**config.mk**
```make
export PLATFORM = ihp-sg13g2
export DESIGN_NAME = mac_job_sequencer
export DESIGN_NICKNAME = d
export VERILOG_FILES = /design/src/rtl/mac_job_sequencer_pkg.sv /design/src/rtl/mac_job_sequencer_counter.sv /design/src/rtl/mac_job_sequencer.sv
export SDC_FILE = /design/constraint.sdc
export NUM_CORES = 1
export LEC_CHECK = 0
export BUFFER_PORTS_ARGS = -buffer_cell sg13g2_buf_4
export CAP_MARGIN = 30
export CORE_MARGIN = 20
export CORE_UTILIZATION = 51
export CTS_CLUSTER_DIAMETER = 80
export DETAILED_ROUTE_END_ITERATION = 12
export PLACE_DENSITY_LB_ADDON = 0.25
export REMOVE_ABC_BUFFERS = 1
export SLEW_MARGIN = 20
export SYNTH_ARGS = -nofsm -noshare
export SYNTH_HDL_FRONTEND = slang
export SYNTH_HIERARCHICAL = 1
export SYNTH_SLANG_ARGS = --single-unit
```
**constraint.sdc**
```tcl
create_clock -name clk -period 1.8 [get_ports clk]
set_clock_uncertainty 0.15 [all_clocks]
set_input_delay 0.36 -clock clk [delete_from_list [all_inputs] [get_ports clk]]
set_output_delay 0.36 -clock clk [all_outputs]
set_load 0.02 [all_outputs]
```
**src/rtl/mac_job_sequencer_pkg.sv**
```systemverilog
// Shared constants, mode encodings and sequencer state encodings for the MAC job path.
package mac_const;

  localparam int unsigned MAC_MIN_WIDTH   = 8;
  localparam int unsigned MAC_ACC_WIDTH   = 32;
  localparam int unsigned MAC_CONF_WIDTH  = 3;
  localparam int unsigned MAC_LEN_WIDTH   = 8;
  localparam int unsigned MAC_PIPE_LAT    = 1;
  localparam int unsigned MAC_ACC_SEL_BIT = MAC_CONF_WIDTH - 1;

  typedef enum logic [1:0] {
    MAC_SINGLE  = 2'd0,
    MAC_DUAL    = 2'd1,
    MAC_QUAD    = 2'd2,
    MAC_ILLEGAL = 2'd3
  } mac_mode_t;

  typedef enum logic [2:0] {
    S_IDLE,
    S_CLEAR,
    S_RUN,
    S_DRAIN,
    S_DONE
  } seq_state_t;

endpackage

```
**src/rtl/mac_job_sequencer_counter.sv**
```systemverilog
// Loadable down-counter with zero flag; shared between beat counting and drain timing.
module mac_seq_counter #(
  parameter int unsigned W = 8
) (
  input  logic         clk,
  input  logic         rst,
  input  logic         i_load,
  input  logic [W-1:0] i_val,
  input  logic         i_dec,
  output logic [W-1:0] o_cnt,
  output logic         o_zero
);

  logic [W-1:0] r_cnt;

  always_ff @(posedge clk) begin
    if (!rst) begin
      r_cnt <= '0;
    end else if (i_load) begin
      r_cnt <= i_val;
    end else if (i_dec && (r_cnt != '0)) begin
      r_cnt <= r_cnt - W'(1);
    end
  end

  assign o_cnt  = r_cnt;
  assign o_zero = (r_cnt == '0);

endmodule

```
**src/rtl/mac_job_sequencer.sv**
```systemverilog
// Job-level sequencer for one MAC block: config load, accumulator clear, operand gating,
// pipeline drain and a single valid/ready result per job.
module mac_job_sequencer
  import mac_const::*;
#(
  parameter int unsigned MIN_W   = MAC_MIN_WIDTH,
  parameter int unsigned ACC_W   = MAC_ACC_WIDTH,
  parameter int unsigned CONF_W  = MAC_CONF_WIDTH,
  parameter int unsigned LEN_W   = MAC_LEN_WIDTH,
  parameter int unsigned MAC_LAT = MAC_PIPE_LAT
) (
  input  logic                    clk,
  input  logic                    rst,
  input  logic                    job_valid,
  output logic                    job_ready,
  input  logic [1:0]              job_mode,
  input  logic                    job_acc,
  input  logic [ACC_W-1:0]        job_init,
  input  logic [LEN_W-1:0]        job_len,
  input  logic                    op_valid,
  output logic                    op_ready,
  input  logic [4*MIN_W-1:0]      op_a,
  input  logic [MIN_W-1:0]        op_b,
  output logic                    mac_en,
  output logic                    mac_clr,
  output logic [ACC_W+CONF_W-1:0] mac_cfg,
  output logic [4*MIN_W-1:0]      mac_a,
  output logic [MIN_W-1:0]        mac_b,
  input  logic [ACC_W-1:0]        mac_c,
  output logic                    res_valid,
  input  logic                    res_ready,
  output logic [ACC_W-1:0]        res_data,
  output logic                    res_err,
  output logic                    busy
);

  seq_state_t                r_state;
  logic                      r_job_ready;
  logic                      r_op_ready;
  logic                      r_mac_en;
  logic                      r_mac_clr;
  logic [ACC_W+CONF_W-1:0]   r_mac_cfg;
  logic [4*MIN_W-1:0]        r_mac_a;
  logic [MIN_W-1:0]          r_mac_b;
  logic                      r_res_valid;
  logic [ACC_W-1:0]          r_res_data;
  logic                      r_res_err;
  logic [LEN_W-1:0]          r_len;

  logic [CONF_W-1:0]         w_conf;
  logic [LEN_W-1:0]          w_eff_len;
  logic [LEN_W-1:0]          w_drain_len;
  logic                      w_accept;
  logic                      w_last;
  logic                      w_load;
  logic [LEN_W-1:0]          w_load_val;
  logic                      w_dec;
  logic [LEN_W-1:0]          w_cnt;
  logic                      w_zero;

  always_comb begin
    w_conf         = '0;
    w_conf[1:0]    = job_mode;
    w_conf[CONF_W-1] = job_acc;
  end

  assign w_eff_len   = r_mac_cfg[CONF_W-1] ? r_len : LEN_W'(1);
  assign w_drain_len = LEN_W'(MAC_LAT + 1);
  assign w_accept    = op_valid & r_op_ready;
  assign w_last      = (w_cnt == LEN_W'(1));

  // One counter serves both phases: beats remaining in RUN, drain wait in DRAIN.
  always_comb begin
    w_load     = 1'b0;
    w_load_val = '0;
    w_dec      = 1'b0;
    case (r_state)
      S_CLEAR: begin
        w_load     = 1'b1;
        w_load_val = (w_eff_len == '0) ? w_drain_len : w_eff_len;
      end
      S_RUN: begin
        if (w_accept) begin
          if (w_last) begin
            w_load     = 1'b1;
            w_load_val = w_drain_len;
          end else begin
            w_dec = 1'b1;
          end
        end
      end
      S_DRAIN: w_dec = ~w_zero;
      default: ;
    endcase
  end

  mac_seq_counter #(
    .W (LEN_W)
  ) u_cnt (
    .clk    (clk),
    .rst    (rst),
    .i_load (w_load),
    .i_val  (w_load_val),
    .i_dec  (w_dec),
    .o_cnt  (w_cnt),
    .o_zero (w_zero)
  );

  always_ff @(posedge clk) begin
    if (!rst) begin
      r_state     <= S_IDLE;
      r_job_ready <= 1'b1;
      r_op_ready  <= 1'b0;
      r_mac_en    <= 1'b0;
      r_mac_clr   <= 1'b0;
      r_mac_cfg   <= '0;
      r_mac_a     <= '0;
      r_mac_b     <= '0;
      r_res_valid <= 1'b0;
      r_res_data  <= '0;
      r_res_err   <= 1'b0;
      r_len       <= '0;
    end else begin
      r_mac_en  <= 1'b0;
      r_mac_clr <= 1'b0;
      case (r_state)
        S_IDLE: begin
          if (job_valid) begin
            r_mac_cfg   <= {job_init, w_conf};
            r_len       <= job_len;
            r_job_ready <= 1'b0;
            r_res_data  <= '0;
            if (job_mode == MAC_ILLEGAL) begin
              r_res_err   <= 1'b1;
              r_res_valid <= 1'b1;
              r_state     <= S_DONE;
            end else begin
              r_res_err <= 1'b0;
              r_mac_clr <= 1'b1;
              r_state   <= S_CLEAR;
            end
          end
        end
        S_CLEAR: begin
          if (w_eff_len == '0) begin
            r_state <= S_DRAIN;
          end else begin
            r_op_ready <= 1'b1;
            r_state    <= S_RUN;
          end
        end
        S_RUN: begin
          if (w_accept) begin
            r_mac_a  <= op_a;
            r_mac_b  <= op_b;
            r_mac_en <= 1'b1;
            if (w_last) begin
              r_op_ready <= 1'b0;
              r_state    <= S_DRAIN;
            end
          end
        end
        S_DRAIN: begin
          if (w_zero) begin
            r_res_data  <= mac_c;
            r_res_valid <= 1'b1;
            r_state     <= S_DONE;
          end
        end
        S_DONE: begin
          if (res_ready) begin
            r_res_valid <= 1'b0;
            r_job_ready <= 1'b1;
            r_state     <= S_IDLE;
          end
        end
        default: r_state <= S_IDLE;
      endcase
    end
  end

  assign job_ready = r_job_ready;
  assign op_ready  = r_op_ready;
  assign mac_en    = r_mac_en;
  assign mac_clr   = r_mac_clr;
  assign mac_cfg   = r_mac_cfg;
  assign mac_a     = r_mac_a;
  assign mac_b     = r_mac_b;
  assign res_valid = r_res_valid;
  assign res_data  = r_res_data;
  assign res_err   = r_res_err;
  assign busy      = (r_state != S_IDLE);

endmodule
```
==> results of run 1 <==
==> cells by family after synthesis <==
group / count (synthesis)
AO/OA/AOI/OAI: 189
other: 2
buffers and inverters: 64
multiplexers: 1
AND/OR/NAND/NOR: 245
flip-flops: 132
==> timing repair <==
action / in CTS / in global routing
setup endpoints to repair: 0 / 1
gates resized for setup: 0 / 1
hold endpoints to repair: 3 / 1
hold buffers: 3 / 1
setup buffers: 0 / 0
==> worst max-delay path by stage <==
| stage | from | end | slack [ns] | cells past startpoint |
|---|---|---|---|---|
| floorplan | op_valid | op_ready | -1.37 | 4 |
| global placement | op_valid | u_cnt/o_cnt[5] | 0.16 | 8 |
| detailed placement | op_valid | mac_a[3] | 0.11 | 8 |
| CTS | r_state[0] | busy | 0.05 | 4 |
| global route | u_cnt/o_cnt[3] | res_data[23] | 0.01 | 8 |
| finish | u_cnt/o_cnt[3] | res_data[20] | 0.13 | 8 |
==> metal layers <==
layer	routed length [microns]	vias to the layer above	share of wire [%]	global-route usage (%)
Metal1	-	3070	-	-
Metal2	16900	2771	57	30.9
Metal4	1400	2	4.7	0.643
Metal5	16	-	0.054	0
Metal3	11200	159	38	15.0
==> stage by stage <==
| step | total power, uW | area (sq um) | std cells |
|---|---|---|---|
| 4_1_cts | 9870 | 17000 | 1082 |
| 3_3_place_gp | 6100 | 15400 | 1026 |
| 2_1_floorplan | 5310 | 11400 | 706 |
| 3_5_place_dp | 6130 | 15400 | 1026 |
| 6_report | 9850 | 17000 | 1083 |
| 5_1_grt | 10200 | 17000 | 1083 |
==> registers in the layout, summed over array words and instances (netlist names) <==
signal,cells
mac_cfg,35
mac_a,32
mac_en,1
r_len,8
mac_clr,1
r_state,3
op_ready,1
u_cnt/o_cnt,8
mac_b,8
res_valid,1
job_ready,1
res_data,32
res_err,1
==> cells in the mapped netlist (all sizes together) <==
master,number
dfrbpq,132
a21oi,97
nand2,94
buf,57
o21ai,52
nand3,51
nor2,42
a22oi,36
and2,15
nand2b,8
nand4,8
nor2b,8
inv,7
nand3b,5
nor4,4
and3,3
or2,3
a21o,2
a221oi,2
nor3,2
tiehi,2
and4,1
mux2,1
or4,1
==> final cells by class <==
type                    instances  area share, %
inverters                       7          0.224
clock inverters                 4          0.128
tie cells                     132           5.64
clock buffers                  49           8.85
repair buffers                324           24.2
flip-flops and latches        132           38.0
multi-input cells             435           22.9
==> power by group <==
part / switching [uW] / internal, uW
Clock: 1080 / 2640
Sequential: 137 / 4350
Combinational: 961 / 690
==> cells in the final DEF (no fill, tap or decap), drive strengths merged <==
cell type / count
nor3: 2
or4: 1
nand3: 51
and3: 3
a21oi: 97
a221oi: 2
dlygate4sd3: 4
a21o: 2
or2: 3
nor4: 4
and2: 15
inv: 11
nor2: 42
nand2: 94
a22oi: 36
and4: 1
nor2b: 8
o21ai: 52
tiehi: 132
nand2b: 8
nand4: 8
buf: 369
mux2: 1
dfrbpq: 132
nand3b: 5
==> critical path, delay by kind of cell (launching register included) <==
family          cells  cell delay (ns)
simple gates        6             0.86
flops               1             0.22
compound gates      1             0.12
buf+inv             1             0.21
==> reports/qor.yml, run 1 <==
antenna_found_initial: 0
nNetsFinal: 1201
grt_max_degree: 17
path_class: "flop to flop"
synth_simple_gate_area_share_pct: 18.6
timing.final.max_slew_violations: 0
drt_iter0_drc: 379
synth_comb_area_leader: "simple AND/OR/NAND/NOR gates"
syn_avg_cell_area_sq_um: 17.6
grt-ovfl-total: 0
gp_congestion: 0.605
synth_seq_area_share_pct: 58.2
whs_ns: 0.0220
synth_mux_area_share_pct: 0.163
htree_levels: 5
drv_fanout: 1
synth.top_cell.area_share_pct: 58.2
die_h_microns: 188
whs_endpoint: "mac_a[29]"
slowest_stage: "dfrbpq_1"
ios: 234
synth_compound_area_share_pct: 16.2
die-area_sq_mm: 0.0352
syn_area_sq_mm: 0.0111
crit_arrival_ns: 1.75
multiInputGateArea_sq_mm: 0.00389
period_share_pct: 93.0
rsz0062_at_grt: "no"
synth-xor-area-share_pct: 0
drc: 0
setup_tns_ns: 0
r2r-start: "u_cnt/o_cnt[3]"
ys_ff_latch: 132
clockBufferDepth: 3
areaGrowthSynthToFinish_pct: 52.8
portBuffers: 233
holdPathStages: 3
power.density_mw_per_mm2: 580
crit_required_ns: 1.88
synthTopCellsByArea: "dfrbpq_1 (58%), a21oi_1 (7.9%), nand2_1 (6.1%)"
antenna_left: 0
grt_usage_pct: 11.1
dp_hpwl_mm: 22.6
initial_utilization_pct: 52.5
start_kind: "flop"
rows: 38
seq_area_sq_mm: 0.00647
routed_wl_mm: 29.6
tightest_slew_ns: 0.346
synth_warnings: 4
path_cells: "nor2_2 > nand4_1 > nor2_1 > and2_1 > and2_1 > buf_1 > a22oi_1 > nor2_1"
r2r_slack_ns: 0.13
cts_tree: "built"
vdd_drop_max_mv: 11.2
via_per_inst: 5.54
reg2reg_depth: 8
cts_made_buffers: 49
clkTransAtPathRegs_ns: 0.02
ys_types: 32
max_freq_mhz: 598
finalHoldViolCount: 0
setup_slack_ns: 0.127
diodes: 0
fin_crit_ns: 1.67
wire_per_inst_microns: 27.3
synth_top_area_cell: "dfrbpq_1"
place_ws_ns: 0.109
die_w_microns: 188
grt_pass1_vias: 6000
leakage_uw: 0.409
via_count: 6002
nFillCells: 850
root_buffer: "buf_8"
insertion_delay_ns: 0.36
violations: "max-fanout violations"
cpPeakStageDelay_ns: 0.22
core_area_sq_mm: 0.0212
cp-end-kind: "flop"
n_tap_cell: 0
slew_headroom_pct: 86.2
cts.sinks: 132
setup_viol: 0
firstDrtPassIters: 5
holdCritPathClass: "input port to flop"
outcome: "finished, violations left"
fin_util_pct: 80.3
cp_max_fo: 7
grt_pass1_wl_mm: 44.3
r2r_end: "res_data[20]"
drive_above_1_share_pct: 27.7
max_cap_viol_count: 0
min-delay-start: "op_a[29]"
synthCells: 633
Note: power is estimated with default switching activity, not from simulation.
==> inputs of run 2 (changes only) <==
==> constraint.sdc (replaced) <==
create_clock -name clk -period 1.8 [get_ports clk]
set_clock_uncertainty 0.15 [all_clocks]
set_input_delay 0.27 -clock clk [delete_from_list [all_inputs] [get_ports clk]]
set_output_delay 0.27 -clock clk [all_outputs]
set_load 0.02 [all_outputs]
==> run 2 against run 1 <==
  * The run still ends with max-fanout violations unresolved
  * Sequential share of layout area decreased by 3.8 points
  * Worst hold slack improved by 0.030 ns
  * Critical path depth decreased by 2
  * Largest power group unchanged
  * Global-route usage is 3.0 points higher
  * Utilization rose by 9.0 points
  * Final cell count increased by 10%
  * First-iteration DRC count is 73% higher
  * Worst setup slack worse by 0.0054 ns
  * Combinational power rose by 16%
  * Non-clock buffer count is 111 higher
==> reports/qor.yml, run 2 (synthesis gave the netlist of run 1 again) <==
htree_levels: 5
largest_reg_flops: 35
rsz0062_at_grt: "no"
dpl_cell_area_sq_mm: 0.0154
p_int_uw: 7830
tightest_slew_ns: 0.274
ios: 234
drive_above_1_share_pct: 26.1
path_class: "flop to output pin"
seq_area_sq_mm: 0.00647
n_tap_cell: 0
dp_hpwl_mm: 22.7
power.density_mw_per_mm2: 540
cp_common_cell: "buf_2"
rows: 38
crit_arrival_ns: 1.26
max_cap_viol_count: 0
drv_fanout: 1
via_count: 7193
die-area_sq_mm: 0.0352
grt_pass1_wl_mm: 56.0
drt_iter0_drc: 656
wl_metal3_mm: 13.3
cts_made_buffers: 49
firstDrtPassIters: 6
critPathBufInv: 4
clkTransAtPathRegs_ns: 0.02
cp_max_fo: 8
wl_metal4_mm: 3.58
multiInputGateArea_sq_mm: 0.00389
min-delay-start: "op_valid"
power.share.combinational_pct: 18.8
cts.sinks: 132
whs_ns: 0.0522
gp_congestion: 0.595
nFillCells: 612
drc: 0
holdCritPathClass: "input port to flop"
path_cells: "buf_1 > nor2_2 > buf_2 > buf_2 > nand2_1 > buf_4"
routed_wl_mm: 37.6
wire_per_inst_microns: 31.5
setup_viol: 0
antenna_found_initial: 0
cp-end-kind: "output pin"
antenna_left: 0
crit_start: "r_state[0]"
start_kind: "flop"
initial_utilization_pct: 52.5
leakage_uw: 0.357
setup_tns_ns: 0
period_share_pct: 93.3
crit_required_ns: 1.38
r2r-start: "u_cnt/o_cnt[3]"
cpPeakStageDelay_ns: 0.22
via_per_inst: 6.02
finalHoldViolCount: 0
grt-ovfl-total: 0
slowest_stage: "dfrbpq_1"
grt_pass1_vias: 7183
insertion_delay_ns: 0.36
clkPwrFrac_pct: 37.1
diodes: 0
core_area_sq_mm: 0.0212
nNetsFinal: 1312
portBuffers: 233
die_w_microns: 188
final_common_cell: "buf_4"
power.switching_uw: 2370
timing.final.max_slew_violations: 0
cts_tree: "built"
path_delay_family: "buffers and inverters"
grt_max_degree: 17
die_h_microns: 188
vdd_drop_max_mv: 10.6
clockBufferDepth: 3
fin_crit_ns: 1.68
finish.instance_area_sq_mm: 0.0189
areaGrowthSynthToFinish_pct: 69.9
grt_usage_pct: 14.1
pwr-share-seq_pct: 44.1
slew_headroom_pct: 89.1
max_freq_mhz: 596
outcome: "finished, violations left"
layout_common_cells: "buf_4 (240), dfrbpq_1 (132), tiehi (132)"
swShare_pct: 23.3
root_buffer: "buf_8"
metal2_length_mm: 20.7
violations: "max-fanout violations"
[run 2: changes by cell type in the layout (fill, tap and decap cells not counted), sizes merged]
cell	previous run	this run
dlygate4sd3	4	117
buf	369	367
[run 2: path summary, 6_finish.rpt]
path / slack (ns) / cells past startpoint / endpoint
max: 0.12 / 6 / busy
min: 0.05 / 4 / r_state[0]
max reg2reg: 0.14 / 11 / u_cnt/o_cnt[2]
min reg2reg: 0.15 / 2 / mac_cfg[9]
[run 2: timing repair]
| item | CTS | global route |
|---|---|---|
| hold endpoints to repair | 119 | 0 |
| setup buffers | 0 | 5 |
| endpoints found under the setup margin | 1 | 9 |
| resized for setup | 1 | 3 |
| hold buffers | 117 | 0 |
| pin swaps | 0 | 1 |
[run 2: layout make-up]
type | count | area share (%)
sequential | 132 | 34.2
timing repair buffer | 435 | 31.8
multi-input combinational | 435 | 20.6
clock buffer | 49 | 7.96
tie | 132 | 5.07
inverter | 7 | 0.202
clock inverter | 4 | 0.115
[run 2: routing by layer]
metal / track usage [%] / share of wire [%]
Metal3: 17.7 / 35
Metal2: 39.9 / 55
Metal4: 1.75 / 9.5
Metal5: 0 / 0.20
[run 2: per-stage QoR]
step                      utilization [%]  power (uW)  instances  setup slack (ns)
after floorplan                         -        5310        706             -1.30
after global placement               72.8        6100       1019             0.220
after detailed placement             72.8        6130       1019             0.158
after CTS                            89.0       10000       1189            0.0238
after global routing                 89.3       10500       1194            0.0253
final                                89.3       10200       1194             0.121
[run 2: worst reg2reg max path, delay by kind of cell (launching register included)]
family	cells	stage delay, ns
and+or+nand+nor	7	0.86
buffers and inverters	1	0.08
AOI/OAI and AO/OA	3	0.23
DFF	1	0.22
[run 2: power groups by stage]
stage / Clock (uW) / Combinational [uW] / Sequential [uW]
after floorplan: 0 / 717 / 4590
after global placement: 0 / 1590 / 4510
after detailed placement: 0 / 1610 / 4520
after CTS: 3710 / 1800 / 4490
after global routing: 3920 / 2060 / 4520
final: 3790 / 1920 / 4500
==> inputs of run 3 (changes only) <==
- CORE_MARGIN: 20 -> 35
==> run 3 against run 2 <==
  * The run still ends with max-fanout violations unresolved
  * Combinational power about the same
  * Critical path depth up 2
  * Largest power group unchanged
  * Die area is 35% higher
  * First-iteration DRC count up 12%
  * Utilization is 0.12 points lower
  * Worst setup slack lost 0.018 ns
  * Sequential share of layout area barely moved
  * Wire length rose by 12%
  * Global-route usage is 2.6 points lower
  * Largest cell class unchanged
  * Highest routed layer unchanged
  * Maximum frequency shrank 1.1%
==> reports/qor.yml, run 3 (synthesis gave the netlist of run 1 again) <==
root_buffer: "buf_8"
placed_cells: 1029
multiInputGateArea_sq_mm: 0.00389
antenna_left: 0
drt_iter0_drc: 735
layout_common_cells: "buf_4 (234), dfrbpq_1 (132), tiehi (132)"
top_layer: "Metal5"
crit_required_ns: 1.87
via_per_inst: 6.21
cts_tree: "built"
diodes: 0
nFillCells: 600
crit_arrival_ns: 1.76
metal2_length_mm: 23.1
cp-end-kind: "flop"
cts.sinks: 132
wl_metal3_mm: 14.4
power.density_mw_per_mm2: 542
grt_pass1_wl_mm: 59.8
antenna_found_initial: 0
rsz0062_at_grt: "no"
gp_congestion: 0.583
clockBufferDepth: 3
max_cap_viol_count: 0
routed_wl_mm: 42.3
clkTransAtPathRegs_ns: 0.03
insertion_delay_ns: 0.37
grt_usage_pct: 11.5
largest_reg_flops: 35
outcome: "finished, violations left"
wl_metal4_mm: 4.84
setup_tns_ns: 0
die-area_sq_mm: 0.0474
start_kind: "flop"
core_area_sq_mm: 0.0212
vdd_drop_max_mv: 8.25
die_w_microns: 218
portBuffers: 233
holdCritPathClass: "input port to flop"
seq_area_sq_mm: 0.00647
violations: "max-fanout violations"
final_common_cell: "buf_4"
fin_crit_ns: 1.70
dp_hpwl_mm: 26.1
fin_cells: 1198
setup_viol: 0
nNetsFinal: 1316
finalHoldViolCount: 0
slew_headroom_pct: 85.2
firstDrtPassIters: 4
tightest_slew_ns: 0.371
wire_per_inst_microns: 35.3
grt_pass1_vias: 7087
initial_utilization_pct: 52.5
cts_made_buffers: 49
rows: 38
period_share_pct: 94.3
max_freq_mhz: 589
drive_above_1_share_pct: 25.5
htree_levels: 5
grt-ovfl-total: 0
via_count: 7438
areaGrowthSynthToFinish_pct: 69.7
path_class: "flop to flop"
drc: 0
leakage_uw: 0.360
ios: 234
n_tap_cell: 0
grt_max_degree: 17
cp_max_fo: 7
die_h_microns: 218
cts_setup_buffers: 0
drv_fanout: 1
timing.final.max_slew_violations: 0
[run 3: path summary, 6_finish.rpt]
path | startpoint | end | slack, ns | cells after the start
worst min-delay path | job_valid | job_ready | 0.04 | 4
worst min register to register | mac_cfg[18] | mac_cfg[18] | 0.15 | 2
worst max register to register | u_cnt/o_cnt[3] | res_data[9] | 0.10 | 8
worst max-delay path | u_cnt/o_cnt[3] | res_data[9] | 0.10 | 8
[run 3: worst max-delay path, cell delays in order (launching register included)]
cell      delay (ns)
dfrbpq_1        0.22
nor2_2          0.12
nand4_1         0.16
nor2_1          0.13
and2_1          0.14
and2_1          0.20
buf_2           0.17
a22oi_1         0.11
nor2_1          0.15
[run 3: through the flow]
| step | util [%] | total power [uW] | instance area [sq um] | hold slack, ns | setup WS, ns |
|---|---|---|---|---|---|
| 2_1_floorplan | - | 5310 | 11400 | 0.136 | -1.30 |
| 3_3_place_gp | 73.0 | 6120 | 15400 | 0.137 | 0.222 |
| 3_5_place_dp | 73.0 | 6150 | 15400 | 0.143 | 0.184 |
| 4_1_cts | 89.1 | 10000 | 18900 | 0.0260 | 0.168 |
| 5_1_grt | 89.2 | 10500 | 18900 | 0.0253 | 0.00710 |
| 6_report | 89.2 | 10200 | 18900 | 0.0393 | 0.103 |
[run 3: what timing repair did]
action	CTS	global route
resized for setup	0	1
endpoints found under the hold margin	116	0
endpoints found under the setup margin	0	1
hold buffers	116	0
[run 3: report_power, final]
part,internal [uW],total (uW),switching (uW)
logic,826,1920,1090
registers,4350,4500,155
clock network,2640,3810,1180
total,7810,10200,2420
[run 3: final cells by class]
cell class	instances	area share, %
clock buffers	49	7.97
clock inverters	4	0.115
inverters	7	0.202
multi-input cells	435	20.6
flip-flops and latches	132	34.3
tie cells	132	5.08
repair buffers	439	31.8
[run 3: layer usage]
| metal | vias up | GRT usage [%] |
|---|---|---|
| Metal3 | 556 | 14.0 |
| Metal2 | 3565 | 31.4 |
| Metal5 | - | 0 |
| Metal4 | 5 | 2.74 |
| Metal1 | 3312 | - |
